<file path="config.mk">
export PLATFORM = ihp-sg13g2
export DESIGN_NAME = stop_region_detector
export DESIGN_NICKNAME = d
export VERILOG_FILES = /design/src/rtl/stop_region_detector.sv
export SDC_FILE = /design/constraint.sdc
export NUM_CORES = 1
export LEC_CHECK = 0
export BUFFER_PORTS_ARGS = -buffer_cell sg13g2_buf_2
export CORE_AREA = 18 18 128 131
export CTS_CLUSTER_SIZE = 8
export DETAILED_ROUTE_END_ITERATION = 6
export DIE_AREA = 0 0 146 149
export SLEW_MARGIN = 15
export SYNTH_ARGS = -nofsm -noshare
export SYNTH_HDL_FRONTEND = slang
export SYNTH_SLANG_ARGS = --single-unit
</file>
<file path="constraint.sdc">
create_clock -name pclk -period 2.1 [get_ports pclk]
set_input_delay 0.21 -clock pclk [delete_from_list [all_inputs] [get_ports pclk]]
set_output_delay 0.21 -clock pclk [all_outputs]
set_load 0.01 [all_outputs]
</file>
<file path="src/rtl/stop_region_detector.sv">
// stop_region_detector
// Counts red RGB565 pixels inside a fixed region of interest once per frame,
// confirms a red scene over several consecutive frames, and issues a single
// f2s_en request to the downstream frame-stop stage. After a request it waits
// for the stop window to end and for the scene to stay clear before re-arming.
module stop_region_detector #(
    parameter int ROI_X0         = 160,
    parameter int ROI_X1         = 479,
    parameter int ROI_Y0         = 120,
    parameter int ROI_Y1         = 359,
    parameter int R_MIN          = 20,
    parameter int G_MAX          = 20,
    parameter int B_MAX          = 12,
    parameter int PIX_THRESH     = 4000,
    parameter int CONFIRM_FRAMES = 3,
    parameter int REARM_FRAMES   = 8
) (
    input  logic        pclk,
    input  logic        reset,
    input  logic [9:0]  x_pixel,
    input  logic [9:0]  y_pixel,
    input  logic [15:0] pixel,
    input  logic        f2s_busy,
    output logic        f2s_en,
    output logic [18:0] red_count,
    output logic        frame_hit,
    output logic        armed
);

    // Parameters narrowed once so every comparison below is width-matched.
    localparam logic [9:0]  ROI_X0_L  = ROI_X0[9:0];
    localparam logic [9:0]  ROI_X1_L  = ROI_X1[9:0];
    localparam logic [9:0]  ROI_Y0_L  = ROI_Y0[9:0];
    localparam logic [9:0]  ROI_Y1_L  = ROI_Y1[9:0];
    localparam logic [5:0]  R_MIN_L   = R_MIN[5:0];
    localparam logic [6:0]  G_MAX_L   = G_MAX[6:0];
    localparam logic [5:0]  B_MAX_L   = B_MAX[5:0];
    localparam logic [19:0] THRESH_L  = PIX_THRESH[19:0];
    localparam logic [3:0]  CONFIRM_L = CONFIRM_FRAMES[3:0];
    localparam logic [3:0]  REARM_L   = REARM_FRAMES[3:0];

    localparam logic [1:0] S_SEARCH    = 2'd0;
    localparam logic [1:0] S_FIRE      = 2'd1;
    localparam logic [1:0] S_WAIT_BUSY = 2'd2;
    localparam logic [1:0] S_REARM     = 2'd3;

    // Pixel classification
    logic [4:0]  r5;
    logic [5:0]  g6;
    logic [4:0]  b5;
    logic        active_px;
    logic        in_roi;
    logic        is_red;
    logic        hit_d;
    logic        yen;
    logic        frame_close;
    logic [18:0] frame_sum;

    // Registered state
    logic        hit_q;
    logic        yen_q;
    logic        eval_q;
    logic [18:0] acc_q;
    logic [18:0] red_count_q;
    logic        frame_hit_q;
    logic [1:0]  state_q;
    logic [1:0]  state_d;
    logic [3:0]  streak_q;
    logic [3:0]  streak_d;
    logic        seen_q;
    logic        seen_d;

    assign r5 = pixel[15:11];
    assign g6 = pixel[10:5];
    assign b5 = pixel[4:0];

    // The active-area gate keeps blanking pixels out even when the ROI bounds
    // reach past the visible frame.
    assign active_px   = (x_pixel < 10'd640) && (y_pixel < 10'd480);
    assign in_roi      = active_px
                      && (x_pixel >= ROI_X0_L) && (x_pixel <= ROI_X1_L)
                      && (y_pixel >= ROI_Y0_L) && (y_pixel <= ROI_Y1_L);
    assign is_red      = ({1'b0, r5} >= R_MIN_L)
                      && ({1'b0, g6} <  G_MAX_L)
                      && ({1'b0, b5} <  B_MAX_L);
    assign hit_d       = in_roi && is_red;

    // Frame ends on the first vertical-blanking cycle; yen_q resets to 0 so a
    // release during blanking cannot look like a frame end.
    assign yen         = (y_pixel < 10'd480);
    assign frame_close = !yen && yen_q;

    // The last active pixel is still sitting in hit_q at frame close.
    assign frame_sum   = acc_q + {18'd0, hit_q};

    // Pixel pipeline, per-frame accumulator and frame result registers.
    always_ff @(posedge pclk or posedge reset) begin
        if (reset) begin
            hit_q       <= 1'b0;
            yen_q       <= 1'b0;
            eval_q      <= 1'b0;
            acc_q       <= '0;
            red_count_q <= '0;
            frame_hit_q <= 1'b0;
        end else begin
            hit_q  <= hit_d;
            yen_q  <= yen;
            eval_q <= frame_close;
            if (frame_close) begin
                red_count_q <= frame_sum;
                frame_hit_q <= ({1'b0, frame_sum} >= THRESH_L);
                acc_q       <= '0;
            end else begin
                acc_q <= frame_sum;
            end
        end
    end

    // Confirm / fire / wait-for-stop / re-arm sequencing; frame results are
    // consumed only on the eval cycle that follows a frame close.
    always_comb begin
        state_d  = state_q;
        streak_d = streak_q;
        seen_d   = seen_q;
        case (state_q)
            S_SEARCH: begin
                if (eval_q) begin
                    if (frame_hit_q) begin
                        if (streak_q + 4'd1 == CONFIRM_L) begin
                            state_d  = S_FIRE;
                            streak_d = 4'd0;
                        end else begin
                            streak_d = streak_q + 4'd1;
                        end
                    end else begin
                        streak_d = 4'd0;
                    end
                end
            end
            S_FIRE: begin
                state_d = S_WAIT_BUSY;
                seen_d  = 1'b0;
            end
            S_WAIT_BUSY: begin
                // Requiring a frame close covers the downstream latency
                // before busy rises.
                if (seen_q || eval_q) begin
                    seen_d = 1'b1;
                    if (!f2s_busy) begin
                        state_d  = S_REARM;
                        streak_d = 4'd0;
                        seen_d   = 1'b0;
                    end
                end
            end
            S_REARM: begin
                if (eval_q) begin
                    if (!frame_hit_q) begin
                        if (streak_q + 4'd1 == REARM_L) begin
                            state_d  = S_SEARCH;
                            streak_d = 4'd0;
                        end else begin
                            streak_d = streak_q + 4'd1;
                        end
                    end else begin
                        streak_d = 4'd0;
                    end
                end
            end
            default: begin
                state_d  = S_SEARCH;
                streak_d = 4'd0;
                seen_d   = 1'b0;
            end
        endcase
    end

    // FSM state registers.
    always_ff @(posedge pclk or posedge reset) begin
        if (reset) begin
            state_q  <= S_SEARCH;
            streak_q <= 4'd0;
            seen_q   <= 1'b0;
        end else begin
            state_q  <= state_d;
            streak_q <= streak_d;
            seen_q   <= seen_d;
        end
    end

    // FIRE lasts exactly one cycle, so the request is a single-cycle pulse.
    assign f2s_en    = (state_q == S_FIRE);
    assign armed     = (state_q == S_SEARCH);
    assign red_count = red_count_q;
    assign frame_hit = frame_hit_q;

endmodule

</file>
==> reports/summary.txt, run 1 <==
critical path peak fanout -> 8
Reg clk slew, reported paths -> 0.05 ns
Power Dens Cells -> 405 nW/um^2
via count -> 1736
status -> finished clean
worst rel slew slack -> 87.3%
cell taking the most area after synthesis -> dfrbpq_1
VDD IR max -> 0.00353 V
Worst-Skew Late Latency -> 0.23 ns
clock group share of total power -> 19.3%
Crit path required time -> 2.20 ns
Port Buffers -> 46
critical path class -> register to register
Seq cells post-synth -> 49
Core Rows -> 29
# IOs -> 61
final worst path period share -> 68.0%
CP endpoint kind -> register
uppermost layer routed -> Metal4
Post-CTS Resized -> 0
largest net degree at the start of global routing -> 9
Initial Utilization -> 34.2%
LEAKAGE -> 470 nW
switching fraction of total power -> 18.0%
Metal4 Wirelength -> 89 um
sequential share of the synthesized area -> 58.5%
first-pass GRT wire length -> 11.4 mm
Syn Nets -> 271
max-slew violation count -> 0
Worst-Margin Slew -> 0.318 ns
# setup viols final -> 0
CTS root buf -> buf_4
clock sinks -> 49
CTS tree -> built
Routed WL per cell -> 23.0 um
top post-synthesis cells by area -> dfrbpq_1 (58%), o21ai_1 (6.6%), nand2_1 (4.9%)
Post-CTS Setup Inserts -> 0
Crit Reg-Reg Endpoint -> red_count[17]
initial antenna violation count -> 0
RSZ-0062 raised after global routing -> false
DR vias/cell -> 5.73
DR pass1 iterations -> 4
post-synth cell types -> 24
top-area cell type share of the netlist area -> 58.5%
Hold Crit Endpoint -> yen_q
die span in x -> 146 um
Max Cap Viol -> 0
Die ar. -> 21800 sq um
crit path DAT -> 1.53 ns
Metal3 WL -> 3.18 mm
reg2reg path depth -> 5
Yosys warning count -> 1
remaining global-route overflow -> 0
R2R Setup Slk -> 0.67 ns
clock skew -> 0.00437 ns
CORE AREA -> 12000 sq um
power share of the sequential group -> 70.9%
Hold Crit Class -> input port to register
fraction of layout cells with a size suffix above 1 -> 18.8%
fin crit period -> 1.43 ns
n_diodes -> 0
synthesized area -> 4110 sq um
GPL Wtd Cong -> 0.582
fmax -> 701 MHz
synthesized area per cell -> 17.7 sq um
switching power -> 0.000347 W
drt drc -> 0
Syn-to-layout area delta -> 15.9%
CTS Hold Buffers Added -> 0
P_int -> 0.00158 W
Hold Vio Cnt, Final -> 0
number of global-route vias before repair -> 1885
hold depth -> 2
cts bufs inserted -> 9
Iter 0 DRT Violations -> 91
minimum hold slack -> 0.108 ns
TNS Setup -> 0 ns
HP Start -> y_pixel[9]
overall die height -> 149 um
Post-Synthesis Cells -> 232
Critical R2R Launch -> hit_q
GR Util All Layers -> 4.66%
Metal2 WL -> 3.68 mm
CTS max path bufs -> 2
total power -> 0.00193 W
drt total wl -> 6.96 mm
nets -> 337
H-tree depth -> 3
n_taps -> 0
DP HPWL -> 5.35 mm
startpoint types -> register
Logic pwr share -> 9.7%
max-fanout violation count -> 0
ANT nets after route -> 0
==> cells in the final DEF, fill, tap and decap left out, drive strengths merged <==
| cell | count |
|---|---|
| nor4 | 5 |
| inv | 17 |
| xor2 | 12 |
| buf | 72 |
| and2 | 5 |
| mux2 | 3 |
| nor3 | 5 |
| or2 | 2 |
| nand4 | 9 |
| a22oi | 3 |
| dfrbpq | 49 |
| nand3 | 8 |
| a221oi | 1 |
| nand2 | 28 |
| a21oi | 6 |
| and3 | 1 |
| nor2 | 26 |
| nand2b | 4 |
| and4 | 2 |
| nor2b | 7 |
| o21ai | 30 |
| or4 | 1 |
| xnor2 | 7 |
==> area by class of cell <==
cell class | instances | area, sq um
clock buffer | 9 | 131
clock inverter | 7 | 38.1
fill | 765 | 7240
inverter | 10 | 54.4
multi-input combinational | 165 | 1590
sequential | 49 | 2400
timing repair buffer | 63 | 543
==> kinds of logic after synthesis <==
| family | share of synthesized area [%] |
|---|---|
| XOR/XNOR | 6.72 |
| buffers and inverters | 2.74 |
| flip-flops | 58.5 |
| AND/OR/NAND/NOR | 21.7 |
| AO/OA/AOI/OAI | 9.10 |
| multiplexers | 1.33 |
==> critical path, stage by stage, from the launching register on <==
cell and delay, ns:
dfrbpq_1 0.22, nand4_1 0.30, nor3_2 0.32, nand4_1 0.20, xor2_1 0.14, o21ai_1 0.11
==> worst max path at each step <==
| stage | startpoint | endpoint | slack [ns] | cells after the start |
|---|---|---|---|---|
| 6_report | hit_q | red_count[17] | 0.67 | 5 |
| 5_1_grt | hit_q | red_count[17] | 0.55 | 5 |
| 4_1_cts | hit_q | red_count[17] | 0.68 | 5 |
| 3_5_place_dp | hit_q | red_count[18] | 0.69 | 5 |
| 3_3_place_gp | hit_q | red_count[14] | 0.71 | 5 |
| 2_1_floorplan | reset | acc_q[0] | 0.83 | 1 |
==> metal layers <==
| layer | vias to the layer above | global-route usage [%] |
|---|---|---|
| Metal4 | 0 | 0 |
| Metal2 | 749 | 11.5 |
| Metal3 | 25 | 7.63 |
| Metal5 | - | 0 |
| Metal1 | 962 | - |
==> cells in the mapped netlist <==
master     n
a221oi_1   1
mux2_1     3
xnor2_1    7
nor3_1     4
nor4_1     5
dfrbpq_1  49
inv_1     10
and3_1     1
nand4_1    9
a21oi_1    6
nor2_1    26
buf_1      8
nand2b_1   4
and2_1     5
xor2_1    12
o21ai_1   30
nand3_1    8
a22oi_1    3
nand2_1   28
or2_1      2
nor3_2     1
and4_1     2
nor2b_1    7
or4_1      1
==> metrics by stage <==
step,util (%),area (sq um),setup slack [ns],std cells
2_1_floorplan,-,4110,0.825,232
4_1_cts,39.7,4760,0.676,303
6_report,39.7,4760,0.673,303
5_1_grt,39.7,4760,0.553,303
3_5_place_dp,38.3,4590,0.694,287
3_3_place_gp,38.3,4590,0.709,287
==> state kept, by name (all words and copies together), names as in the netlist, 2 cells and up <==
register,count
red_count,19
acc_q,19
state_q,2
streak_q,4
==> power by group through the flow <==
stage | clock network, W | registers [W] | logic (W)
global route | 0.000420 | 0.00137 | 0.000212
detailed placement | 0 | 0.00138 | 0.000187
CTS | 0.000385 | 0.00137 | 0.000189
floorplan | 0 | 0.00137 | 0.000137
finish | 0.000372 | 0.00137 | 0.000188
global placement | 0 | 0.00138 | 0.000184
Power figures use the tool's default switching activity.
==> run 2: changes to the inputs <==
==> constraint.sdc (replaced) <==
create_clock -name pclk -period 1.4 [get_ports pclk]
set_input_delay 0.14 -clock pclk [delete_from_list [all_inputs] [get_ports pclk]]
set_output_delay 0.14 -clock pclk [all_outputs]
set_load 0.01 [all_outputs]
==> run 2 against run 1 <==
Against the previous run:
- global-route usage barely moved
- non-clock buffer count rose by 2
- clock power rose by 52%
- hold slack got worse by 0.071 ns
- maximum frequency rose by 13%
- power rose by 50%
==> reports/summary.txt, run 2 (synthesis gave the netlist of run 1 again) <==
DP HPWL -> 5.34 mm
ANT nets after route -> 0
fin crit period -> 1.26 ns
Worst-Margin Slew -> 0.341 ns
fin cells -> 305
CTS Hold Buffers Added -> 0
multi-input logic area -> 1590 sq um
drt drc -> 0
H-tree depth -> 3
Post-CTS Resized -> 0
startpoint types -> register
GPL Wtd Cong -> 0.584
overall die height -> 149 um
largest net degree at the start of global routing -> 9
CORE AREA -> 12000 sq um
most frequent cells in the layout -> buf_2 (50), dfrbpq_1 (49), o21ai_1 (30)
CTS max path bufs -> 2
Syn-to-layout area delta -> 16.4%
max-fanout violation count -> 0
Initial Utilization -> 34.2%
register area -> 2400 sq um
final worst path period share -> 90.3%
Routed WL per cell -> 22.5 um
Reg clk slew, reported paths -> 0.05 ns
fin area -> 4780 sq um
Power Dens Cells -> 607 nW/um^2
via count -> 1737
fraction of layout cells with a size suffix above 1 -> 19.7%
# IOs -> 61
placed cell area -> 4610 sq um
critical path class -> register to register
initial antenna violation count -> 0
VDD IR max -> 0.00597 V
Hold Crit Class -> input port to register
minimum hold slack -> 0.0378 ns
drt total wl -> 6.87 mm
cts bufs inserted -> 9
Die ar. -> 21800 sq um
commonest non-fill, non-tap cell in the layout -> buf_2
max-slew violation count -> 0
first-pass GRT wire length -> 11.4 mm
LEAKAGE -> 469 nW
clock skew -> 0.00444 ns
Post-Place Cells -> 289
R2R Setup Slk -> 0.14 ns
fmax -> 791 MHz
Post-CTS Setup Inserts -> 0
Metal4 Wirelength -> 137 um
status -> finished clean
worst rel slew slack -> 86.4%
GR Util All Layers -> 4.71%
n_taps -> 0
nets -> 339
CTS tree -> built
Iter 0 DRT Violations -> 111
Metal3 WL -> 3.18 mm
CP endpoint kind -> register
Core Rows -> 29
Port Buffers -> 46
worst setup path start -> acc_q[8]
Crit path required time -> 1.50 ns
Filler cells -> 757
Max Cap Viol -> 0
n_diodes -> 0
TNS Setup -> 0 ns
critical path peak fanout -> 8
Metal2 WL -> 3.55 mm
die span in x -> 146 um
CP endpoint -> red_count[14]
uppermost layer routed -> Metal4
number of global-route vias before repair -> 1854
remaining global-route overflow -> 0
clock sinks -> 49
# setup viols final -> 0
total power -> 0.00290 W
Hold Vio Cnt, Final -> 0
DR pass1 iterations -> 4
crit path DAT -> 1.37 ns
CTS root buf -> buf_4
Crit Reg-Reg Endpoint -> red_count[14]
RSZ-0062 raised after global routing -> false
reg2reg path depth -> 5
DR vias/cell -> 5.70
Critical R2R Launch -> acc_q[8]
Worst-Skew Late Latency -> 0.24 ns
## run 2: cell types whose count changed in the layout (fill, tap and decap cells not counted), sizes merged
cell | before | now
buf | 72 | 74
## run 2: how the worst min path moves through the flow
stage | start | to | slack, ns | cells after the start
2_1_floorplan | y_pixel[9] | yen_q | 0.20 | 1
3_3_place_gp | red_count[11] | red_count[11] | 0.27 | 2
3_5_place_dp | red_count[10] | red_count[10] | 0.28 | 2
4_1_cts | y_pixel[9] | yen_q | 0.03 | 2
5_1_grt | y_pixel[9] | yen_q | 0.02 | 2
6_report | y_pixel[9] | yen_q | 0.04 | 2
## run 2: power by group
group / switching [W] / internal, W
Combinational: 0.000160 / 0.000130
Sequential: 0.0000537 / 0.00199
Clock: 0.000315 / 0.000252
## run 2: critical path: stages (launching register included)
cell      delay, ns
dfrbpq_1       0.23
nand4_1        0.18
nor3_2         0.29
nand4_1        0.19
xor2_1         0.14
o21ai_1        0.10
## run 2: area by class of cell
type                    instances  area share (%)
clock buffers                   9            2.73
inverters                      10            1.14
multi-input cells             165            33.3
clock inverters                 7           0.797
flip-flops and latches         49            50.2
repair buffers                 65            11.8
## run 2: stage by stage
stage          util (%)  setup slack (ns)
4_1_cts            39.8             0.136
3_3_place_gp       38.4             0.183
5_1_grt            39.8          0.000104
6_report           39.8             0.136
3_5_place_dp       38.4             0.161
2_1_floorplan         -             0.195
## run 2: layer usage
layer | track usage [%] | vias up
Metal2 | 12.0 | 738
Metal5 | 0 | -
Metal1 | - | 973
Metal4 | 0 | 0
Metal3 | 7.47 | 26
